## config.mk

```make
export PLATFORM = asap7
export DESIGN_NAME = updown_counter_n
export DESIGN_NICKNAME = d
export VERILOG_FILES = /design/src/rtl/updown_counter_n.sv
export SDC_FILE = /design/constraint.sdc
export NUM_CORES = 1
export LEC_CHECK = 0
export BUFFER_PORTS_ARGS = -buffer_cell BUFx2_ASAP7_75t_R
export CORE_UTILIZATION = 59
export CORNER = BC
export CTS_BUF_LIST = BUFx8_ASAP7_75t_R
export CTS_CLUSTER_DIAMETER = 15
export DETAILED_ROUTE_END_ITERATION = 6
export GPL_TIMING_DRIVEN = 0
export PLACE_DENSITY = 0.95
export SLEW_MARGIN = 20
export SYNTH_ARGS = -nofsm -noshare
export SYNTH_HDL_FRONTEND = slang
export SYNTH_SLANG_ARGS = --single-unit
```

## constraint.sdc

```tcl
# times in ps, capacitances in fF
create_clock -name clk -period 460 [get_ports clk]
set_clock_uncertainty 20 [all_clocks]
set_input_delay 46 -clock clk [delete_from_list [all_inputs] [get_ports clk]]
set_output_delay 46 -clock clk [all_outputs]
set_load 2 [all_outputs]
```

## src/rtl/updown_counter_n.sv

```systemverilog
// Parametrised up/down counter with prescaler, load, clear, boundary flags and wrap pulse.
// Define UDC_SAT_EN to build the saturating variant (holds at the bounds, wrap_pulse tied low).
module updown_counter_n #(
    parameter int              WIDTH    = 8,
    parameter logic [WIDTH-1:0] MAX_VAL  = {WIDTH{1'b1}},
    parameter int              PRESCALE = 1
) (
    input  logic             clk,
    input  logic             rst,
    input  logic             en,
    input  logic             up,
    input  logic             clr,
    input  logic             load,
    input  logic [WIDTH-1:0] load_val,
    output logic [WIDTH-1:0] count,
    output logic             at_zero,
    output logic             at_max,
    output logic             step,
    output logic             wrap_pulse
);

    localparam int PS_W = (PRESCALE > 1) ? $clog2(PRESCALE) : 1;
    localparam logic [PS_W-1:0] PS_LAST = PS_W'(PRESCALE - 1);

`ifdef UDC_SAT_EN
    localparam bit SAT = 1'b1;
`else
    localparam bit SAT = 1'b0;
`endif

    logic [WIDTH-1:0] count_q, count_d;
    logic [PS_W-1:0]  ps_q, ps_d;
    logic             step_q, step_d;
    logic             wrap_q, wrap_d;
    logic             tick;
    logic [WIDTH:0]   nxt;

    // Returns {wrapped, next_count} for one count step in direction dir.
    function automatic logic [WIDTH:0] next_count(input logic [WIDTH-1:0] cur, input logic dir);
        logic [WIDTH:0] r;
        r = {1'b0, cur};
        if (dir) begin
            if (cur != MAX_VAL)
                r = {1'b0, cur + WIDTH'(1)};
            else if (!SAT)
                r = {1'b1, {WIDTH{1'b0}}};
        end else begin
            if (cur != '0)
                r = {1'b0, cur - WIDTH'(1)};
            else if (!SAT)
                r = {1'b1, MAX_VAL};
        end
        return r;
    endfunction

    function automatic logic [WIDTH-1:0] clamp_load(input logic [WIDTH-1:0] v);
        return (v > MAX_VAL) ? MAX_VAL : v;
    endfunction

    assign tick = en && (ps_q == PS_LAST);
    assign nxt  = next_count(count_q, up);

    always_comb begin
        count_d = count_q;
        ps_d    = ps_q;
        step_d  = 1'b0;
        wrap_d  = 1'b0;
        if (clr) begin
            count_d = '0;
            ps_d    = '0;
        end else if (load) begin
            count_d = clamp_load(load_val);
            ps_d    = '0;
        end else if (tick) begin
            ps_d    = '0;
            step_d  = 1'b1;
            count_d = nxt[WIDTH-1:0];
            wrap_d  = nxt[WIDTH];
        end else if (en) begin
            ps_d    = ps_q + PS_W'(1);
        end
    end

    always_ff @(posedge clk or negedge rst) begin
        if (!rst) begin
            count_q <= '0;
            ps_q    <= '0;
            step_q  <= 1'b0;
            wrap_q  <= 1'b0;
        end else begin
            count_q <= count_d;
            ps_q    <= ps_d;
            step_q  <= step_d;
            wrap_q  <= wrap_d;
        end
    end

    assign count      = count_q;
    assign at_zero    = (count_q == '0);
    assign at_max     = (count_q == MAX_VAL);
    assign step       = step_q;
    assign wrap_pulse = SAT ? 1'b0 : wrap_q;

endmodule

```

**After elaboration in Yosys (flattened, before gate mapping)**

Index checks and enable logic that the tools add are counted.

- Bits in read-only memories: 0
- Register bits: 11
- Memories kept: 0
- Latch bits: 0
- Memory bits (writable): 0
- Output and inout port bits: 12
- Logic and storage cells: 31

- Reduce and logical (&&, ||, !) cells: 5
- $lt $le $gt $ge: 0
- Multiply operators: 0
- Div/mod/pow operators: 0
- Equal/unequal tests: 2
- Shifts and indexed selects: 0
- Bitwise operators: 1
- Mux-type cells: 16
- $add $sub $neg: 3

Operators with widths:

| cell | number |
|---|---|
| 9-bit 2-to-1 mux | 3 |
| 8-bit 2-to-1 mux | 3 |
| 1-bit 2-to-1 mux | 10 |
| 8-bit by 1-bit adder with 8-bit output (second input constant) | 1 |
| 8-bit == test (second input constant) | 1 |
| 8-bit logical NOT | 1 |
| 8-bit inequality test (second input constant) | 1 |
| 8-bit nonzero test | 1 |
| 8-bit by 1-bit subtractor with 8-bit output (second input constant) | 1 |
| 4-bit nonzero test | 1 |
| 3-bit nonzero test | 1 |
| 1-bit adder (second input constant) | 1 |
| 1-bit logical AND | 1 |
| 1-bit NOT | 1 |

**Depth between registers and ports, before layout**

Gate-level depths: netlist of run 1.

- Depth in word-level cells: 6
- Gate-level depth with buffers: 8
- Depth with buffers taken out: 5

**Least setup slack after synthesis of run 1**

OpenSTA, ideal clock, no wires.

- Kind: register to register
- Start: register count_q[2] (netlist: count[2])
- End: register count_q[7] (netlist: count[7])
- Buffers on the path: 0
- Setup time: 14.5 ps
- Stages on the path, launching flop included: 6
- Setup slack: 260.4 ps
- Arrival: 165.0 ps
- Cell sequence: DFFASRHQNx1 > AND4x2 > AND5x1 > AO21x2 > AND4x1 > OR3x2

- Cells in the longest elaborated chain, start to end: 6
- Elaborated cells between the ends (all ways): 10

Ends and longest elaborated chain:

| what | RTL line | text |
|---|---|---|
| start, declared | 31 | `logic [WIDTH-1:0] count_q, count_d;` |
| start signal, assigned | 91 | `count_q <= count_d;` |
| 8-bit by 1-bit subtractor with 8-bit output (tied with other cells) | 49 | `r = {1'b0, cur - WIDTH'(1)};` |
| 9-bit 2-to-1 mux, on equally long branches | 48, 43 |  |
| 9-bit 2-to-1 mux * | 42 | `if (dir) begin` |
| 8-bit 2-to-1 mux * | 74 | `end else if (tick) begin` |
| 8-bit 2-to-1 mux * | 71 | `end else if (load) begin` |
| 8-bit 2-to-1 mux * | 68 | `if (clr) begin` |

Mark *: on every way between the ends. The rest lies on a longest branch, timed or not. The select of a mux whose other input is x is not followed.
A chain may end at the register's enable or synchronous reset.

**Worst setup path after layout of run 1**

- Start: register count_q[4] (netlist: count[4])
- End: output port at_max

- Cells in the longest elaborated chain, start to end: 1

Ends and longest elaborated chain:

| what | RTL line | text |
|---|---|---|
| 8-bit == test | 100 | `assign at_max = (count_q == MAX_VAL);` |
| end, declared | 17 | `output logic at_max,` |

Every way passes these cells.

==> results of run 1 <==
[metrics by stage]
step | total power [uW] | hold slack [ps] | instance area, um^2 | util (%)
finish | 115 | 5.74 | 16.3 | 82.4
global route | 119 | 5.30 | 16.3 | 82.4
CTS | 115 | 5.56 | 16.3 | 82.4
floorplan | 62.2 | 9.10 | 13.1 | -
detailed placement | 71.4 | 25.3 | 15.7 | 79.2
global placement | 70.7 | 23.7 | 15.7 | 79.2
[power by group through the flow]
| stage | registers, uW | logic [uW] | clock network (uW) |
|---|---|---|---|
| 2_1_floorplan | 31.1 | 31.1 | 0 |
| 3_3_place_gp | 31.5 | 39.3 | 0 |
| 3_5_place_dp | 31.6 | 39.8 | 0 |
| 4_1_cts | 31.2 | 40.2 | 44.0 |
| 5_1_grt | 31.4 | 41.8 | 45.7 |
| 6_report | 31.2 | 40.2 | 43.4 |
[cells by family after synthesis]
family	synth area share, %
simple gates	30.8
compound gates	21.2
buf+inv	12.2
flops	32.9
xor+xnor	2.53
other cells	0.346
[worst max-delay path by stage]
stage | startpoint | end | slack [ps] | depth (start not counted)
after floorplan | count[2]$_DFFE_PN0P_ | count[7]$_DFFE_PN0P_ | 260 | 5
after global placement | count[2]$_DFFE_PN0P_ | at_max | 255 | 4
after detailed placement | count[2]$_DFFE_PN0P_ | at_max | 254 | 4
after CTS | count[4]$_DFFE_PN0P_ | at_max | 217 | 4
after global routing | count[4]$_DFFE_PN0P_ | at_max | 212 | 4
final | count[4]$_DFFE_PN0P_ | at_max | 216 | 4
[cell type report]
class	count	area share (%)
Timing Repair Buffer	24	10.7
Buffer	7	5.00
Multi-Input combinational cell	64	42.2
Tie cell	11	2.94
Tap cell	32	5.71
Clock inverter	1	0.268
Clock buffer	3	3.21
Sequential cell	11	25.5
Inverter	16	4.46
[cells in the mapped netlist (3+ instances only)]
cell type / number
AND2x2: 10
AND3x1: 3
AND4x1: 3
AND4x2: 4
AO21x1: 8
AO32x1: 5
AOI21x1: 3
BUFx3: 3
BUFx6f: 3
DFFASRHQNx1: 11
INVx1: 14
NOR2x1: 4
OAI22x1: 3
OR3x1: 4
[worst min-delay path: cells and delay by family]
family	cells	cell delay, ps
AOI/OAI and AO/OA	2	12
buffers and inverters	1	11
[registers in the layout, indices dropped and copies added, names as in the netlist]
register    count
ps_q            1
count           8
wrap_pulse      1
step            1
[metal layers]
layer / share of wire (%) / GRT usage, %
M4: 12 / 2.45
M5: 4.6 / 3.61
M2: 30 / 16.0
M7: 0 / 0
M3: 53 / 18.1
M6: 0 / 0
[layout by cell type, fill, tap and decap left out, types with 2 or more instances in the layout]
cell type	n
AND4x1	3
AND2x2	10
BUFx8	3
OR3x2	2
AND3x1	3
AOI21x1	3
OR3x1	4
BUFx3	3
OR2x2	2
INVx1	15
NOR2x1	4
AO21x1	8
BUFx6f	3
OAI22x1	3
BUFx2	24
NOR3x1	2
AO32x1	5
NAND2x1	2
AND4x2	4
DFFASRHQNx1	11
INVx2	2
TIEHIx1	11
==> run metrics, run 1 <==
status finished, final reports clean; All-Layer GR Usage 8.26%; Num CTS Buffers 3; Core Region about 20 um^2; Setup WS pre-CTS roughly 250 ps; Mapped Area around 13 um^2; Yosys reg bits 11; CTS Sinks 11; Initial Util 63.8%; Combinational Power Share between 30% and 40%; via/cell ratio about 6.1; R2R setup slack roughly 250 ps; endpoint class of the critical path output port; worst setup margin 216 ps; Die Height ~6.6 um; fin cells roughly 170; fillcell total 99; Vias roughly 1000; Die ar. between 40 and 50 um^2; setup TNS 0 ps; Area Overhead vs Synth 29.2%; cell family with most CP delay simple AND/OR/NAND/NOR gates; Sw Ratio between 30% and 40%; Max Slew Vio Count 0; vias in the first global route between 1000 and 1500; Worst setup SP type flop; RSZ-0062 raised after global routing false; Post-Place Cells 164; FF/Latch Area 4.17 um^2; ANT cells 0; clock group share of total power a little under two fifths; WP buf/inv 1; CTS root buf BUFx8; Ports 26; share of post-route cells with drive strength above 1 43.1%; largest net degree at the start of global routing 12; DP HPWL 205 um; Hold Crit Start load_val[2]; sequential share of power ~27%; num rows 16; Crit path required time about 390 ps; Skew-Pair Late Insertion Delay around 32 ps; post-synthesis sequential area ratio 32.9%; Area contributors post-synth DFFASRHQNx1 (33%), AND2x2 (6.9%), AO21x1 (5.5%), INVx1 (4.8%), AO32x1 (4.6%); CP cell instances NOR2x1 -> AND4x2 -> AND3x1 -> BUFx2; Leak approximately 0.009 uW; I/O Buffers 23; Slowest-stage cell, CP DFFASRHQNx1; Critical R2R Launch count[2]$_DFFE_PN0P_; R2R Path End count[7]$_DFFE_PN0P_; DRT antenna net count 0; Worst Hold Path Cells 3; cts hold-fix bufs 1; CTS tree built; pwr dens ~7000 nW/um^2; kind of critical path reg -> out; period utilization a little over half; drt first pass iters 4; # nets final 152; Max Clk Rate between 4000 and 5000 MHz; DR iter-0 viols 27; Endpoint, Worst Hold count[2]$_DFFE_PN0P_; Final setup viols 0; Worst Max-Slew Pin Slew 51.4 ps; yosys warns 1; Cell variety after synth 30; global route total overflow 0; MaxCap Viol Count 0; Synth top area share 32.9%; H-tree lvl count 1; top_reg_cell synth DFFASRHQNx1; top fanout value on the critical path 7; Post-Synthesis Cells slightly below 100; DR WL M4 a little over 30 um; switching power total between 30 and 40 uW; die width 6.63 um; Worst slew margin roughly 84%; post-layout min period around 240 ps; area of the multi-input gates 6.90 um^2; Clock Tree Buf Depth 2; Hold Path Class in -> reg; WL M3 about 140 um; cell count of the worst reg-to-reg path 5; Avg WL per Cell 1.54 um; Post-CTS Setup Inserts 0; CP peak stage delay approximately 60 ps; post-CTS sizing 0; Synth async-reset ratio 100%; DRT M2 WL 78 um; final hold vios 0; cell taking the most area after synthesis DFFASRHQNx1; Worst-path clk slew just under 9 ps; Data arrival, critical path 178 ps; GPL Wtd Cong around 0.47; synthesized area per cell ~0.13 um^2; drt drc 0; global-route wire length before repair approximately 450 um; Routed WL approximately 260 um; VDD IR max roughly 2400 uV; Pint around 78 uW
Note: power is estimated with default switching activity, not from simulation.
==> inputs of run 2 (changes only) <==
- ABC_AREA: unset -> 1
- CORE_UTILIZATION: 59 -> 57
- PLACE_DENSITY: 0.95 -> 0.94
- clock period: 460 -> 230 ps (I/O delays scaled with it)
==> run metrics, run 2 <==
Routed WL roughly 320 um; Finished Cell Area 21.0 um^2; Die Height 7.24 um; All-Layer GR Usage about 8.5%; VDD IR max 6420 uV; Yosys reg bits 11; top fanout value on the critical path 5; Num CTS Buffers 3; I/O Buffers 24; Post-Place Cells between 150 and 200; max reg flops 8; most frequent cells in the layout BUFx2 (45), NAND2x1 (21), OAI21x1 (18), INVx1 (15); Area contributors post-synth DFFASRHQNx1 (27%), OAI21x1 (13%), NAND2x1 (12%), AOI21x1 (8.2%), NAND3x1 (4.1%); Leak roughly 0.011 uW; DR iter-0 viols 34; Mapped Area between 15 and 20 um^2; vias in the first global route between 1000 and 1500; fin cells approximately 220; Worst Max-Slew Pin Slew around 45 ps; CTS root buf BUFx8; Hold Path Class in -> reg; dpl cell area between 15 and 20 um^2; Post-Synthesis Cells approximately 130; die width 7.24 um; Clock Tree Buf Depth 2; setup TNS 0 ps; commonest non-fill, non-tap cell in the layout BUFx2; CTS Sinks 11; H-tree lvl count 1; global-route wire length before repair 559 um; MaxCap Viol Count 0; top_reg_cell synth DFFASRHQNx1; Worst slew margin a little under nine tenths; post-layout min period ~220 ps; Worst-path clk slew between 8 and 9 ps; via/cell ratio 5.78; Worst Setup EP at_max; DP HPWL roughly 240 um; most common cell in the netlist NAND2x1; R2R setup slack between 30 and 40 ps; cell taking the most area after synthesis DFFASRHQNx1; final hold vios 0; Hold WS 0.492 ps; Avg WL per Cell around 1.5 um; # nets final slightly below 200; Skew-Pair Late Insertion Delay ~32 ps; R2R Path End count[3]$_DFFE_PN0P_; Core Region 26.6 um^2; num rows 19; synth cell count leaders NAND2x1 (21), OAI21x1 (18), INVx1 (14); period utilization between 90% and 100%; cell count of the worst reg-to-reg path 7; Data arrival, critical path approximately 180 ps; Setup WS pre-CTS 40.3 ps; Post-CTS Setup Inserts 0; Synth async-reset ratio 100%; Die ar. ~52 um^2; Ports 26; Final setup viols 0; share of post-route cells with drive strength above 1 40.8%; ANT cells 0; pwr dens between 10000 and 15000 nW/um^2; Synth top area share between 20% and 30%; Critical R2R Launch count[1]$_DFFE_PN0P_; DRT antenna net count 0; worst setup margin around 7.7 ps; Worst setup SP type flop; RSZ-0062 raised after global routing false; fillcell total 127; CTS tree built; drt drc 0; endpoint class of the critical path output port; status finished, final reports clean; Initial Util around 60%; global route total overflow 0; yosys warns 1; Worst setup startpoint count[1]$_DFFE_PN0P_; largest net degree at the start of global routing 12; Crit path required time 187 ps; Max Clk Rate between 4000 and 5000 MHz; Max Slew Vio Count 0; synthesized area per cell 0.125 um^2; GPL Wtd Cong 0.470; post-synthesis sequential area ratio between 20% and 30%; Cell variety after synth 25; Area Overhead vs Synth 34.5%; Vias 1283; drt first pass iters 3; kind of critical path reg -> out
[run 2: cell count changes after synthesis, moves of 8 or more]
| cell | before | now |
|---|---|---|
| NAND2x1 | 2 | 21 |
| AND2x2 | 10 | 2 |
| OAI21x1 | 1 | 18 |
| AOI21x1 | 3 | 11 |
[run 2: routing by layer]
metal / global-route usage, % / wire length, um
M2: 14.9 / 95
M7: 0 / 0
M3: 19.6 / 178
M5: 3.90 / 20
M6: 0 / 0
M4: 2.84 / 29
[run 2: cell type report]
cell class / instances / area [um^2] / share of cell area, %
multi-input cells: 87 / 9.40 / 44.7
inverters: 21 / 1.15 / 5.47
plain buffers: 5 / 0.875 / 4.16
well taps: 38 / 1.11 / 5.27
flip-flops and latches: 11 / 4.17 / 19.8
clock buffers: 3 / 0.525 / 2.49
tie cells: 11 / 0.481 / 2.29
repair buffers: 45 / 3.28 / 15.6
clock inverters: 1 / 0.0437 / 0.208
[run 2: kinds of logic after synthesis]
family          count (synthesis)  synth area share, %
compound gates                 42                 29.5
flops                          11                 26.7
buf+inv                        26                 13.0
other cells                     1                0.280
simple gates                   45                 30.6
[run 2: how the worst min path moves through the flow]
| stage | startpoint | endpoint | slack (ps) | cells past startpoint |
|---|---|---|---|---|
| after detailed placement | rst | step$_DFF_PN0_ | 7 | 1 |
| after CTS | load_val[1] | count[1]$_DFFE_PN0P_ | 0.2 | 3 |
| after floorplan | rst | count[0]$_DFFE_PN0P_ | -14 | 0 |
| after global placement | rst | wrap_pulse$_DFF_PN0_ | 7 | 1 |
| after global routing | load_val[1] | count[1]$_DFFE_PN0P_ | 0.1 | 3 |
| final | load_val[1] | count[1]$_DFFE_PN0P_ | 0.5 | 3 |
[run 2: critical path, cell delays in order, from the launching register on]
cell         delay (ps)
DFFASRHQNx1          57
NOR2x2               24
NAND2x2              20
INVx1                12
AND3x1               15
BUFx2                16
[run 2: where the power goes]
part / total [uW] / leakage, uW / switching [uW] / internal, uW
Combinational: 112 / 0.00919 / 66.3 / 45.3
Clock: 87.8 / 0.000473 / 28.0 / 59.9
Sequential: 61.9 / 0.00118 / 6.60 / 55.3
[run 2: timing repair]
action                    4_1_cts  5_1_grt
resized for setup               0        0
hold buffers                   21        0
hold endpoints to repair       19        0
[run 2: stage by stage]
step | power [uW] | utilization, %
after floorplan | 145 | -
after global placement | 163 | 71.2
after detailed placement | 165 | 71.2
after CTS | 261 | 79.1
after global routing | 270 | 79.1
final | 261 | 79.1
==> inputs of run 3 (changes only) <==
- CORE_UTILIZATION: 57 -> 45
- MAX_ROUTING_LAYER: unset -> M5
- PLACE_DENSITY: 0.94 -> 0.79
- clock period: 230 -> 280 ps (I/O delays scaled with it)
==> run metrics, run 3 (synthesis results as in run 2) <==
DRT antenna net count 0; dpl cell area about 19 um^2; Worst setup startpoint count[1]$_DFFE_PN0P_; Final setup viols 0; WL M3 150 um; global route total overflow 0; setup TNS 0 ps; area of the multi-input gates approximately 9.4 um^2; via/cell ratio 5.53; Die Height roughly 7.9 um; top fanout value on the critical path 5; Max Slew Vio Count 0; pwr dens 10200 nW/um^2; Data arrival, critical path approximately 180 ps; most frequent cells in the layout BUFx2 (39), NAND2x1 (21), OAI21x1 (18), INVx1 (15); status finished, violations left; Vias ~1200; commonest non-fill, non-tap cell in the layout BUFx2; CP cell instances NOR2x2 -> NAND2x2 -> INVx1 -> AND3x1 -> BUFx2; post-CTS sizing 0; CTS Sinks 11; CTS tree built; switching power total ~81 uW; R2R setup slack 75 ps; I/O Buffers 24; sequential share of power around a quarter; max reg flops 8; CTS root buf BUFx8; Top Metal Used M5; num rows 21; failing checks hold timing; Util after Layout between 60% and 70%; Leak approximately 0.011 uW; Finished Cell Area ~21 um^2; Combinational Power Share between 40% and 50%; DRT M2 WL about 110 um; Worst slew margin 85.4%; DP HPWL between 200 and 250 um; R2R Path End count[7]$_DFFE_PN0P_; drt drc 0; RSZ-0062 raised after global routing false; Initial Util a little under half; post-layout min period roughly 230 ps; CP peak stage delay around 58 ps; die width 7.90 um; Pint around 130 uW; MaxCap Viol Count 0; Avg WL per Cell 1.37 um; VDD IR max about 5800 uV; Critical R2R Launch count[1]$_DFFE_PN0P_; clock group share of total power between 30% and 40%; Crit path required time between 200 and 250 ps; ANT cells 0; DR iter-0 viols 18; Routed WL about 300 um; Die ar. slightly above 60 um^2; Area Overhead vs Synth 32.4%; Num CTS Buffers 3; All-Layer GR Usage around 8.6%; Worst setup SP type flop; global-route wire length before repair between 500 and 600 um; Worst Max-Slew Pin Slew 46.6 ps; # nets final roughly 190; Slowest-stage cell, CP DFFASRHQNx1; FF/Latch Area about 4.2 um^2; Max Clk Rate between 4000 and 5000 MHz; Hold WS -0.0298 ps; Skew-Pair Late Insertion Delay roughly 32 ps; fillcell total slightly below 200; Sw Ratio about two fifths; cell count of the worst reg-to-reg path 8; Worst Setup EP at_max; Clock Tree Buf Depth 2; kind of critical path reg -> out; vias in the first global route approximately 1300; Worst-path clk slew ~8.8 ps; Hold Path Class in -> async; Core Region around 33 um^2; drt first pass iters 2; endpoint class of the critical path output port; largest net degree at the start of global routing 12; final hold vios 1; Ports 26; DR WL M4 approximately 20 um; share of post-route cells with drive strength above 1 around two fifths; H-tree lvl count 1; period utilization between 80% and 90%; GPL Wtd Cong between 0.5 and 0.6
==> run 3: changes by cell type in the layout (fill, tap and decap cells not counted) <==
cell	delta
BUFx2	-6
==> run 3: per-stage QoR <==
step	hold slack [ps]	total power, uW	cells	setup slack [ps]
final	-0.0298	212	220	49.5
after global placement	12.7	134	201	88.9
after detailed placement	12.6	136	201	86.0
after floorplan	-8.90	119	135	97.6
after global routing	1.75	219	220	44.9
after CTS	0.386	213	220	50.9
==> run 3: how the worst min path moves through the flow <==
| stage | depth (start not counted) | to | startpoint | slack, ps |
|---|---|---|---|---|
| after floorplan | 0 | count[0]$_DFFE_PN0P_ | rst | -9 |
| after global placement | 1 | wrap_pulse$_DFF_PN0_ | rst | 13 |
| after detailed placement | 1 | wrap_pulse$_DFF_PN0_ | rst | 13 |
| after CTS | 3 | wrap_pulse$_DFF_PN0_ | rst | 0.4 |
| after global routing | 3 | wrap_pulse$_DFF_PN0_ | rst | 2 |
| final | 3 | wrap_pulse$_DFF_PN0_ | rst | -0.03 |
==> run 3: repair_timing <==
item                       CTS  global route
hold buffers                15             0
hold endpoints to repair    19             0
setup buffers                0             0
setup endpoints to repair    0             0
==> run 3: routing by layer <==
layer	GRT usage, %	up-vias
M1	-	493
M2	13.6	644
M3	14.5	62
M4	1.58	18
M5	2.50	0
M6	-	0
M7	-	-
==> run 3: power by group through the flow <==
stage	Clock, uW	Combinational, uW	Sequential, uW
2_1_floorplan	0	68.1	51.0
3_3_place_gp	0	83.1	51.3
3_5_place_dp	0	84.3	51.4
4_1_cts	72.4	90.1	50.7
5_1_grt	74.3	93.7	51.0
6_report	71.6	89.7	50.7
==> run 3: critical path, delay by kind of cell, from the launching register on <==
| kind | cells | cell delay, ps |
|---|---|---|
| and+or+nand+nor | 3 | 60 |
| DFF | 1 | 58 |
| buffers and inverters | 2 | 29 |
==> run 3: final cells by class <==
class	instances	area share, %
Inverter	21	5.56
Buffer	5	4.22
Sequential cell	11	20.1
Timing Repair Buffer	39	13.7
Multi-Input combinational cell	87	45.4
Clock buffer	3	2.53
Tap cell	42	5.91
Clock inverter	1	0.211
Tie cell	11	2.32
